===== src/rtl/dsp48_e2.sv =====
// dsp48_e2: pre-adder / multiplier / 4-input ALU slice with optional A/D, B, C, M, P pipeline registers.
// Define DSP48_E2_PATDET_EN to build the pattern detector; otherwise patterndetect is tied low.
module dsp48_e2 #(
    parameter int AREG = 0,
    parameter int BREG = 0,
    parameter int CREG = 0,
    parameter int MREG = 0,
    parameter int PREG = 0,
    parameter string USE_MULT = "NONE",
    parameter logic [47:0] RND = 48'h0,
    parameter logic [47:0] PATTERN = 48'h0,
    parameter logic [47:0] MASK = 48'h3fffffffffff
) (
    input  logic        clk,
    input  logic        rst_n,
    input  logic        ce,
    input  logic [29:0] a,
    input  logic [17:0] b,
    input  logic [47:0] c,
    input  logic [26:0] d,
    input  logic        carryin,
    input  logic [4:0]  inmode,
    input  logic [8:0]  opmode,
    input  logic [3:0]  alumode,
    output logic [47:0] p,
    output logic        carryout,
    output logic        patterndetect
);
    localparam bit MULT_ON = USE_MULT == "MULTIPLY";

    logic [29:0] a_r, a_s;
    logic [26:0] d_r, d_s, pre_a, pre_d, ad, mul_a;
    logic [17:0] b_r, b_s;
    logic [47:0] c_r, c_s, m_r, m_s, m_c, prod, p_r, pfb;
    logic [47:0] x, y, z, w;
    logic [48:0] s, z49, alu;
    logic        co_r;
    logic        unused_in;

    always_ff @(posedge clk or negedge rst_n) begin
        if (!rst_n) begin
            a_r  <= '0;
            d_r  <= '0;
            b_r  <= '0;
            c_r  <= '0;
            m_r  <= '0;
            p_r  <= '0;
            co_r <= 1'b0;
        end else if (ce) begin
            a_r  <= a;
            d_r  <= d;
            b_r  <= b;
            c_r  <= c;
            m_r  <= m_c;
            p_r  <= alu[47:0];
            co_r <= alu[48];
        end
    end

    always_comb begin
        a_s   = AREG != 0 ? a_r : a;
        d_s   = AREG != 0 ? d_r : d;
        b_s   = BREG != 0 ? b_r : b;
        c_s   = CREG != 0 ? c_r : c;
        pre_d = inmode[2] ? d_s : 27'd0;
        pre_a = inmode[1] ? 27'd0 : a_s[26:0];
        ad    = inmode[3] ? pre_d - pre_a : pre_d + pre_a;
        mul_a = inmode[2] ? ad : a_s[26:0];
        prod  = 48'($signed(mul_a)) * 48'($signed(b_s));
        m_c   = MULT_ON ? prod : 48'd0;
        m_s   = MREG != 0 ? m_r : m_c;
        // P feedback only exists when the output register is present.
        pfb   = PREG != 0 ? p_r : 48'd0;
        x     = opmode[1:0] == 2'b00 ? 48'd0 : opmode[1:0] == 2'b01 ? m_s :
                opmode[1:0] == 2'b10 ? pfb : {a_s, b_s};
        y     = opmode[3:2] == 2'b10 ? {48{1'b1}} : opmode[3:2] == 2'b11 ? c_s : 48'd0;
        z     = opmode[6:4] == 3'b010 ? pfb : opmode[6:4] == 3'b011 ? c_s : 48'd0;
        w     = opmode[8:7] == 2'b00 ? 48'd0 : opmode[8:7] == 2'b01 ? pfb :
                opmode[8:7] == 2'b10 ? RND : c_s;
        s     = {1'b0, w} + {1'b0, x} + {1'b0, y} + 49'(carryin);
        z49   = {1'b0, z};
        alu   = alumode == 4'b0011 ? z49 - s :
                alumode == 4'b0001 ? s - z49 - 49'd1 :
                alumode == 4'b0010 ? ~(z49 + s) : z49 + s;
    end

    assign p         = PREG != 0 ? p_r : alu[47:0];
    assign carryout  = PREG != 0 ? co_r : alu[48];
    assign unused_in = ^{inmode[4], inmode[0]};

`ifdef DSP48_E2_PATDET_EN
    assign patterndetect = ((p ^ PATTERN) & ~MASK) == 48'd0;
`else
    logic unused_pat;
    assign unused_pat    = ^{PATTERN, MASK};
    assign patterndetect = 1'b0;
`endif
endmodule


===== config.mk =====
export PLATFORM = ihp-sg13g2
export DESIGN_NAME = dsp48_e2
export DESIGN_NICKNAME = d
export VERILOG_FILES = /design/src/rtl/dsp48_e2.sv
export SDC_FILE = /design/constraint.sdc
export NUM_CORES = 1
export LEC_CHECK = 0
export BUFFER_PORTS_ARGS = -buffer_cell sg13g2_buf_4
export CAP_MARGIN = 20
export CORE_MARGIN = 20
export CORE_UTILIZATION = 50
export DETAILED_ROUTE_END_ITERATION = 16
export PLACE_DENSITY_LB_ADDON = 0.15
export SLEW_MARGIN = 10
export SYNTH_ARGS = -nofsm -noshare
export SYNTH_HDL_FRONTEND = slang
export SYNTH_SLANG_ARGS = --single-unit

===== constraint.sdc =====
create_clock -name vclk -period 9.3
set_input_delay 0 -clock vclk [all_inputs]
set_output_delay 0 -clock vclk [all_outputs]
set_load 0.01 [all_outputs]

-- Word level (Yosys, flattened, before mapping)
Cells that the tools add are included.
- bits in registers: 0
- output and inout bits: 50
- add/sub/neg operators: 7
- equality and inequality tests: 11
- multiplexer cells: 13
- bitwise logic cells: 1
- reductions and logical operators: 2
- operators with widths (cell ; count):
    $mux W48 ; 10
    $mux W49 ; 3
    $add A48 B48 Y49 ; 1
    $add A48 B49 Y49 ; 1
    $add A49 B1 Y49 ; 1
    $add A49 B48 Y49 ; 1
    $not A49 Y49 ; 1
    $sub A48 B49 Y49 ; 1
    $sub A49 B1 Y49 const B ; 1
    $sub A49 B48 Y49 ; 1
    $eq A2 B2 Y1 const B ; 4
    $eq A4 B2 Y1 const B ; 2
    $eq A3 B2 Y1 const B ; 2
    $eq A2 B1 Y1 const B ; 2
    $eq A4 B1 Y1 const B ; 1
    $logic_not A2 Y1 ; 2

-- Depth between registers and ports, before layout
Gate-level depths: netlist of the first run.
- depth after elaboration: 12
- gate-level depth with buffers: 43
- mapped depth without buffers: 28

-- Worst setup path after synthesis of the first run
OpenSTA, ideal clock, no wires.
- path type: input to output
- start point: input port opmode[8]
- end point: output port carryout
- data arrival time: 4404 ps
- data required time: 9300 ps
- setup slack: 4896 ps
- stages on the path: 40
- buffers on the path: 12
- cell sequence: buf_8 buf_4 nand3_1 nand3_1 buf_1 and3_1 buf_1 nor4_1 or3_1 buf_2 nand3b_1 buf_4 or4_1 a21o_1 buf_4 a221oi_1 buf_2 xnor2_1 [4 not listed] o21ai_1 nor3_2 buf_8 o21ai_1 nor4_1 nor4_2 a221oi_1 nand3_1 a221oi_1 a221oi_1 buf_4 o21ai_1 a221oi_1 buf_4 o21ai_1 nand2_2 xnor2_1 a221oi_1
- cells in the longest elaborated chain, start to end: 12
- elaborated cells on any way between the ends: 17
- those cells by class: add/sub (7); eq/ne (2); mux (6); bitwise (1); reduce/logical (1)
- RTL lines (what ; RTL line ; text):
    start: declaration ; 23 ; input logic [8:0] opmode,
    $eq A2 B2 Y1 ; 79 ; opmode[8:7] == 2'b10 ? RND : c_s;
    $mux W48 ; 79 ;
    $mux W48 ; 78 ; w = opmode[8:7] == 2'b00 ? 48'd0 : opmode[8:7] == 2'b01 ? pfb :
    $mux W48 * ; 78 ;
    $add A48 B48 Y49 * ; 80 ; s = {1'b0, w} + {1'b0, x} + {1'b0, y} + 49'(carryin);
    $add A49 B48 Y49 * ; 80 ;
    $add A49 B1 Y49 * ; 80 ;
    branches (longest 4 deep; another with $sub A49 B48 Y49) ; n/a ;
    $mux W49 * ; 82 ; alu = alumode == 4'b0011 ? z49 - s :
    end: declaration ; 26 ; output logic carryout,
Mark *: on every way between the ends.

-- Final worst setup path of the first run
- start point: input port opmode[2]
- end point: output port p[45]
- cells in the longest elaborated chain, start to end: 10
- elaborated cells on any way between the ends: 14
- those cells by class: add/sub (6); eq/ne (2); mux (5); bitwise (1)
- RTL lines (what ; RTL line ; text):
    $eq A2 B2 Y1 ; 76 ; y = opmode[3:2] == 2'b10 ? {48{1'b1}} : opmode[3:2] == 2'b11 ? c_s : 48'd0;
    $mux W48 ; 76 ;
    $mux W48 * ; 76 ;
    $add A49 B48 Y49 * ; 80 ;
    $add A49 B1 Y49 * ; 80 ;
    branches (longest 4 deep; another with $sub A49 B48 Y49) ; n/a ;
    $mux W49 * ; 82 ;
    end: declaration ; 25 ; output logic [47:0] p,
Marks and branches as above.

==> results of run 1 <==
cells in the final DEF (no fill, tap or decap), types with 55 or more instances in the layout:
cell type  instances
a22oi_1          105
buf_4            159
nand2b_1          84
mux2_1            55
and2_1            99
and3_1            64
o21ai_1          319
nand3_1          198
buf_1            188
xnor2_1          133
nor2_1           257
a21o_1           121
inv_1             87
a21oi_1          244
a221oi_1          85
nand2_1          321
nor3_1            94
cell type report:
type	instances	area share [%]
tie cells	1	0.0246
repair buffers	347	12.5
multi-input cells	2505	85.8
inverters	91	1.70
worst max path at each step:
stage / to / slack [ps]
2_1_floorplan: carryout / 4900
3_3_place_gp: p[45] / 2920
3_5_place_dp: p[45] / 2710
4_1_cts: p[45] / 2680
5_1_grt: p[45] / 1930
6_report: p[45] / 2610
per-stage QoR:
step           worst slack [ps]  std cells  util, %  total power, mW
6_report                   2610       2944     48.2            0.879
5_1_grt                    1930       2944     48.2            0.963
4_1_cts                    2680       2944     48.2            0.868
3_5_place_dp               2710       2944     48.2            0.864
3_3_place_gp               2920       2944     48.2            0.848
2_1_floorplan              4900       3057        -            0.688
power by group through the flow:
stage / registers [mW] / logic (mW) / clock network (mW)
CTS: 0 / 0.868 / 0
floorplan: 0 / 0.688 / 0
global route: 0 / 0.963 / 0
detailed placement: 0 / 0.864 / 0
global placement: 0 / 0.848 / 0
metal layers:
layer / global-route usage [%] / wire length, um / vias to the layer above
Metal1: - / - / 10300
Metal5: 0 / 32 / -
Metal2: 27.3 / 37400 / 9641
Metal3: 20.3 / 37900 / 692
Metal4: 0.153 / 3920 / 4
critical path: cells and delay by family:
| kind | cells | cell delay (ps) |
|---|---|---|
| AND/OR/NAND/NOR | 7 | 1130 |
| buffers and inverters | 8 | 1420 |
| AO/OA/AOI/OAI | 19 | 3980 |
| XOR/XNOR | 1 | 150 |
cell families (layout without fill, tap and decap cells):
kind of cell	Yosys count	count (layout)
other	1	1
AOI/OAI and AO/OA	881	881
muxes	56	56
xor gates and xnor gates	176	176
buffers and inverters	551	438
and+or+nand+nor	1392	1392
==> out/qor.yml, run 1 <==
sta:
  drv_fanout: 0
  timing.final.max_slew_violations: 0
  clock.fmax_ghz: 0.150
  period_minus_slack_ps: 6690
  tns_ps: 0
  post-route-period-util_pct: 71.9
  rsz0062_at_grt: "no"
  tightest_slew_ps: 649
  finalSetupViolations: 0
  hold_violations: 0
  hold-worst-slack_ps: 367
  timing.slew.headroom_pct: 74.1
power:
  p_int_mw: 0.348
  p_comb_share_pct: 99.8
  p_seq_mw: 0
  p_leak_nw: 2070
  ir_drop_mv: 0.904
  switchingPower_mw: 0.529
  p_per_area_nw_per_um2: 29.8
  p_comb_mw: 0.878
  top_power_group: "combinational cells"
  netSwitchingFraction_pct: 60.2
  power_frac_seq_pct: 0
cells_and_area:
  final_design_area_no_fill_sq_um: 29500
  ff_latch_area_sq_um: 0
  layout-drive-gt1-share_pct: 7.37
  fillerInstances: 4067
  multi_input_area_sq_um: 25300
  seq_cells: 0
  nNetsFinal: 3091
  diodes: 0
  n_clock_buffer: 0
  areaGrowthSynthToFinish_pct: -5.19
synthesis:
  seq_area_frac_synth_pct: 0
  synthCells: 3057
  synth.most_common_cell: "nand2_1"
  yosys-top-cells-area: "o21ai_1 9.3%, nand2_1 7.5%, a21oi_1 7.1%, xnor2_1 6.2%, nor2_1 6.0%"
  synthSimpleGateAreaFrac_pct: 40.5
  synth_area_sq_um: 31100
  syn_nets: 3202
  synth_mux_area_share_pct: 3.33
  syn_avg_cell_area_sq_um: 10.2
  synth_area_leader_cell: "o21ai_1"
  synth_xor_area_share_pct: 8.21
  synth_commonest_cells: "321 x nand2_1, 319 x o21ai_1, 257 x nor2_1, 244 x a21oi_1, 237 x buf_1"
  yosys_warnings: 0
  synth_compound_area_share_pct: 29.3
  synth_comb_area_leader: "simple AND/OR/NAND/NOR gates"
  synth_top_area_share_pct: 9.30
  ys_types: 44
place:
  gp_congestion: 0.521
  placed_area_sq_um: 29500
  port_buffers: 159
  dpl.hpwl_um: 68300
global_route:
  grt_use_total_pct: 11.8
  grt_max_degree: 9
  overflow: 0
  antenna_found_initial: 0
  grt_pass1_vias: 19500
  grt_pass1_wl_um: 123000
min_path:
  hold_start: "c[46]"
  worstHoldPathCells: 5
  min_path_type: "in2out"
  hold_path_end: "p[46]"
cts:
  cts_hold_buf: 0
  post-cts-setup-buffer-count: 0
  cts_resized: 0
floorplanning:
  start_util_pct: 50.8
  die_h_um: 289
  nWellTaps: 0
  dieArea_sq_um: 83800
  design.core.area_sq_um: 61200
  die_x_um: 289
  pin_count: 195
  fp-row-count: 65
run_status:
  status: "complete, no violations"
critical_path:
  crit_start: "opmode[2]"
  setup.worst_path.end_class: "output port"
  critPathKind: "in2out"
  setup.worst_path.start_class: "input pin"
  slowest_stage: "a221oi_1"
  cp.required_ps: 9300
  critical_path.max_stage_delay_ps: 580
  critical_path_peak_fanout: 8
  cp.arrival_ps: 6690
  path_common_cell: "o21ai_1"
drt:
  dr.pass1.iters: 5
  antenna_left: 0
  drtIter0Drc: 1471
  routed_wl_um: 79200
  drc_errors: 0
  wl_per_cell_um: 26.9
  drt-vias-per-instance: 7.02
  num_vias: 20700
job:
  drv_cap: 0
Power figures use the tool's default switching activity.
==> run 2: changes to the inputs <==
--- a/config.mk
+++ b/config.mk
@@ -5,6 +5,7 @@
 export SDC_FILE = /design/constraint.sdc
 export NUM_CORES = 1
 export LEC_CHECK = 0
+export ABC_AREA = 1
 export BUFFER_PORTS_ARGS = -buffer_cell sg13g2_buf_4
 export CAP_MARGIN = 20
 export CORE_MARGIN = 20
==> constraint.sdc (replaced) <==
create_clock -name vclk -period 5.78
set_input_delay 0 -clock vclk [all_inputs]
set_output_delay 0 -clock vclk [all_outputs]
set_load 0.01 [all_outputs]
==> out/qor.yml, run 2 <==
cells_and_area:
  mostFrequentLayoutCells: "325 x nand2_1, 280 x nor2_1, 221 x inv_1"
  multi_input_area_sq_um: 15600
  n_clock_buffer: 0
  layout-drive-gt1-share_pct: 17.3
  final_common_cell: "nand2_1"
  fillerInstances: 2279
  final_design_area_no_fill_sq_um: 19700
  ff_latch_area_sq_um: 0
  seq_cells: 0
  areaGrowthSynthToFinish_pct: 10.7
  diodes: 0
  instances_no_fill: 2095
  nNetsFinal: 2242
power:
  switchingPower_mw: 0.592
  netSwitchingFraction_pct: 56.6
  p_seq_mw: 0
  power_frac_seq_pct: 0
  p_total_mw: 1.05
  ir_drop_mv: 2.15
  p_leak_nw: 1020
  top_power_group: "combinational cells"
  p_comb_mw: 1.05
  p_comb_share_pct: 99.9
  p_per_area_nw_per_um2: 53.0
  p_int_mw: 0.453
sta:
  hold_violations: 0
  timing.slew.headroom_pct: 77.6
  setup_slack_ps: 937
  timing.final.max_slew_violations: 0
  tns_ps: 0
  finalSetupViolations: 0
  tightest_slew_ps: 561
  drv_fanout: 0
  clock.fmax_ghz: 0.207
  period_minus_slack_ps: 4840
  post-route-period-util_pct: 83.8
  rsz0062_at_grt: "no"
critical_path:
  setup.worst_path.start_class: "input pin"
  path_common_cell: "nand2_2"
  cp.arrival_ps: 4840
  slowest_stage: "xnor2_1"
  critPathKind: "in2out"
  critical_path.max_stage_delay_ps: 250
  cp.required_ps: 5780
  setup.worst_path.end_class: "output port"
  critical_path_peak_fanout: 8
synthesis:
  synth_top_area_share_pct: 13.2
  syn_avg_cell_area_sq_um: 9.18
  synth_commonest_cells: "325 x nand2_1, 280 x nor2_1, 221 x inv_1, 169 x o21ai_1, 152 x nand2_2"
  synth.most_common_cell: "nand2_1"
  yosys_warnings: 0
  syn_nets: 2087
  ys_types: 37
  yosys-top-cells-area: "nand2_1 13%, xnor2_1 11%, nor2_1 11%, nand2_2 9.3%, o21ai_1 8.6%"
  synth_area_sq_um: 17800
  seq_area_frac_synth_pct: 0
  synthCells: 1942
  synth_area_leader_cell: "nand2_1"
global_route:
  overflow: 0
  grt_pass1_wl_um: 62600
  grt_pass1_vias: 11100
  grt_max_degree: 9
  antenna_found_initial: 0
  grt_use_total_pct: 9.52
floorplanning:
  design.core.area_sq_um: 34900
  nWellTaps: 0
  pin_count: 195
  dieArea_sq_um: 52400
  die_x_um: 229
  start_util_pct: 51.0
  fp-row-count: 49
  die_h_um: 229
drt:
  drtIter0Drc: 424
  drc_errors: 0
  routed_wl_um: 38500
  num_vias: 11300
  wl_per_cell_um: 18.4
  antenna_left: 0
  dr.pass1.iters: 4
  drt-vias-per-instance: 5.38
cts:
  post-cts-setup-buffer-count: 0
  cts_resized: 0
  cts_hold_buf: 0
place:
  dp_slack_ps: 932
  placedCellCount: 2095
  gp_congestion: 0.516
  dpl.hpwl_um: 34600
  placed_area_sq_um: 19700
  port_buffers: 159
min_path:
  min_path_type: "in2out"
run_status:
  status: "complete, no violations"
job:
  drv_cap: 0
## run 2: cell count changes after synthesis, sizes merged, moves of 74 or more
cell	previous run	this run
inv	91	241
nor3	104	24
a221oi	85	11
o21ai	319	169
buf	460	66
nand3	198	91
and2	99	20
a22oi	105	6
a21o	121	6
nand2	328	477
a21oi	251	146
## run 2: cell families (layout without fill, tap and decap cells)
logic type | count (synthesis) | count (layout) | share of synthesized area [%]
buffers and inverters | 307 | 460 | 12.6
AOI/OAI and AO/OA | 338 | 338 | 17.9
xor gates and xnor gates | 242 | 242 | 19.7
and+or+nand+nor | 1054 | 1054 | 49.7
other | 1 | 1 | 0.0407
## run 2: final cells by class
class / count / area share, %
multi-input combinational: 1634 / 78.9
tie: 1 / 0.0368
inverter: 241 / 7.21
timing repair buffer: 219 / 13.9
## run 2: metal layers
metal   vias up  GRT usage (%)  routed length [um]
Metal5        -              0                  40
Metal4        2              0                 915
Metal3      175           14.7               15800
Metal2     4737           24.3               21700
Metal1     6353              -                   -
## run 2: through the flow
stage / util (%) / hold slack (ps)
after detailed placement: 56.5 / 270
after CTS: 56.5 / 273
after floorplan: - / 181
after global placement: 56.5 / 270
after global routing: 56.5 / 286
final: 56.5 / 275
## run 2: power by group through the flow
stage	sequential, mW	clock (mW)	combinational, mW
2_1_floorplan	0	0	0.752
3_3_place_gp	0	0	1.03
3_5_place_dp	0	0	1.05
4_1_cts	0	0	1.05
5_1_grt	0	0	1.16
## run 2: worst max-delay path, delay by kind of cell
kind                      cells  cell delay, ps
and+or+nand+nor              48            3220
xor gates and xnor gates      4             720
AOI/OAI and AO/OA             4             460
buffers and inverters         5             440
## run 2: final timing paths
kind,from,endpoint,depth (start not counted)
setup / recovery,opmode[1],p[45],61
hold / removal,alumode[1],p[4],3
==> run 3: changes to the inputs <==
--- a/config.mk
+++ b/config.mk
@@ -5,7 +5,7 @@
 export SDC_FILE = /design/constraint.sdc
 export NUM_CORES = 1
 export LEC_CHECK = 0
-export ABC_AREA = 1
+export ABC_AREA = 0
 export BUFFER_PORTS_ARGS = -buffer_cell sg13g2_buf_4
 export CAP_MARGIN = 20
 export CORE_MARGIN = 20
==> constraint.sdc (replaced) <==
create_clock -name vclk -period 4.56
set_input_delay 0 -clock vclk [all_inputs]
set_output_delay 0 -clock vclk [all_outputs]
set_load 0.01 [all_outputs]
==> out/qor.yml, run 3 (same netlist as run 1, synthesis figures left out) <==
global_route:
  overflow: 0
  grt_pass1_wl_um: 154000
  antenna_found_initial: 0
  grt_pass1_vias: 24600
  grt_max_degree: 9
  grt_use_total_pct: 14.7
floorplanning:
  die_x_um: 289
  die_h_um: 289
  fp-row-count: 65
  nWellTaps: 0
  design.core.area_sq_um: 61200
  pin_count: 195
  dieArea_sq_um: 83800
  start_util_pct: 50.8
min_path:
  hold_path_end: "p[46]"
  min_path_type: "in2out"
  worstHoldPathCells: 5
  hold_start: "c[46]"
sta:
  timing.slew.headroom_pct: 80.8
  timing.final.max_slew_violations: 0
  hold_violations: 0
  tightest_slew_ps: 482
  drv_fanout: 0
  period_minus_slack_ps: 5250
  clock.fmax_ghz: 0.190
  hold-worst-slack_ps: 356
  tns_ps: -5060
  finalSetupViolations: 12
  setup_slack_ps: -693
  post-route-period-util_pct: 115
  rsz0062_at_grt: "yes"
job:
  drv_cap: 0
power:
  top_power_group: "combinational cells"
  p_int_mw: 1.15
  ir_drop_mv: 2.65
  p_comb_mw: 2.50
  switchingPower_mw: 1.35
  p_total_mw: 2.50
  p_seq_mw: 0
  netSwitchingFraction_pct: 53.9
  p_per_area_nw_per_um2: 61.1
  p_comb_share_pct: 100.0
  p_leak_nw: 1510
  power_frac_seq_pct: 0
critical_path:
  setup.worst_path.start_class: "input pin"
  crit_family: "compound AO/OA/AOI/OAI gates"
  critical_path_peak_fanout: 5
  cp.required_ps: 4560
  cp.buffers_inverters: 13
  path_common_cell: "a221oi_1"
  slowest_stage: "a221oi_1"
  critical_path.max_stage_delay_ps: 260
  cp.arrival_ps: 5250
  setup.worst_path.end_class: "output port"
  critPathKind: "in2out"
cells_and_area:
  seq_cells: 0
  areaGrowthSynthToFinish_pct: 31.3
  final_common_cell: "buf_1"
  n_clock_buffer: 0
  mostFrequentLayoutCells: "1,271 x buf_1, 319 x o21ai_1, 315 x nand2_1"
  fillerInstances: 3417
  layout-drive-gt1-share_pct: 12.7
  ff_latch_area_sq_um: 0
  diodes: 0
  nNetsFinal: 4392
drt:
  drt-vias-per-instance: 6.30
  drc_errors: 0
  wl_per_cell_um: 23.5
  antenna_left: 0
  routed_wl_um: 99900
  drtIter0Drc: 2400
  num_vias: 26800
  dr.pass1.iters: 5
run_status:
  violations: "negative setup slack"
  status: "finished with violations"
place:
  dpl.hpwl_um: 78700
  gp_congestion: 0.537
  dp_slack_ps: -685
  port_buffers: 159
## run 3: changes by cell type in the layout (fill, tap and decap cells not counted), moves of 60 or more
cell / previous run / this run
o21ai_1: 169 / 319
and2_1: 20 / 95
nand2_2: 152 / 13
a21oi_1: 141 / 211
a22oi_1: 6 / 105
nand3_1: 91 / 198
a221oi_1: 11 / 85
a21o_1: 6 / 118
and3_1: 2 / 62
buf_1: 60 / 1271
inv_1: 221 / 86
buf_2: 0 / 155
## run 3: how the worst max path moves through the flow
stage                          from  depth (start not counted)  slack [ps]       end
after floorplan           opmode[8]                         40         160  carryout
after global placement    opmode[3]                         37        -490     p[44]
after detailed placement  opmode[3]                         37        -680  carryout
after CTS                 opmode[8]                         39        -250     p[45]
after global routing      opmode[7]                         41       -1080     p[45]
final                     opmode[7]                         41        -690     p[45]
## run 3: power groups by stage
stage | logic, mW | registers, mW | clock network [mW]
floorplan | 1.40 | 0 | 0
global placement | 2.10 | 0 | 0
detailed placement | 2.15 | 0 | 0
CTS | 2.35 | 0 | 0
global route | 2.70 | 0 | 0
## run 3: metrics by stage
step / utilization [%] / cells / instance area [sq um]
after floorplan: - / 3057 / 31100
after global placement: 60.7 / 3917 / 37200
after detailed placement: 60.7 / 3917 / 37200
after CTS: 65.8 / 4216 / 40300
after global routing: 66.8 / 4245 / 40900
final: 66.8 / 4245 / 40900
## run 3: layout make-up
cell class	count	area, sq um	area share (%)
inverters	91	508	1.24
multi-input cells	2505	25900	63.4
tie cells	1	7.26	0.0178
repair buffers	1648	14500	35.4
## run 3: timing repair
action,in CTS,in global routing
endpoints found under the hold margin,0,0
resized for setup,147,84
setup buffers,303,103
pin swaps,200,135
setup endpoints to repair,11,26
hold buffers,0,0
## run 3: layer usage
metal	vias up	routed length, um	global-route usage, %
Metal5	-	126	0
Metal4	11	11700	1.78
Metal3	1774	42600	22.6
Metal2	12000	45500	36.1
Metal1	13000	-	-
## run 3: worst min-delay path, delay by kind of cell
family | cells | cell delay [ps]
buf+inv | 2 | 160
xor+xnor | 2 | 140
simple gates | 1 | 50
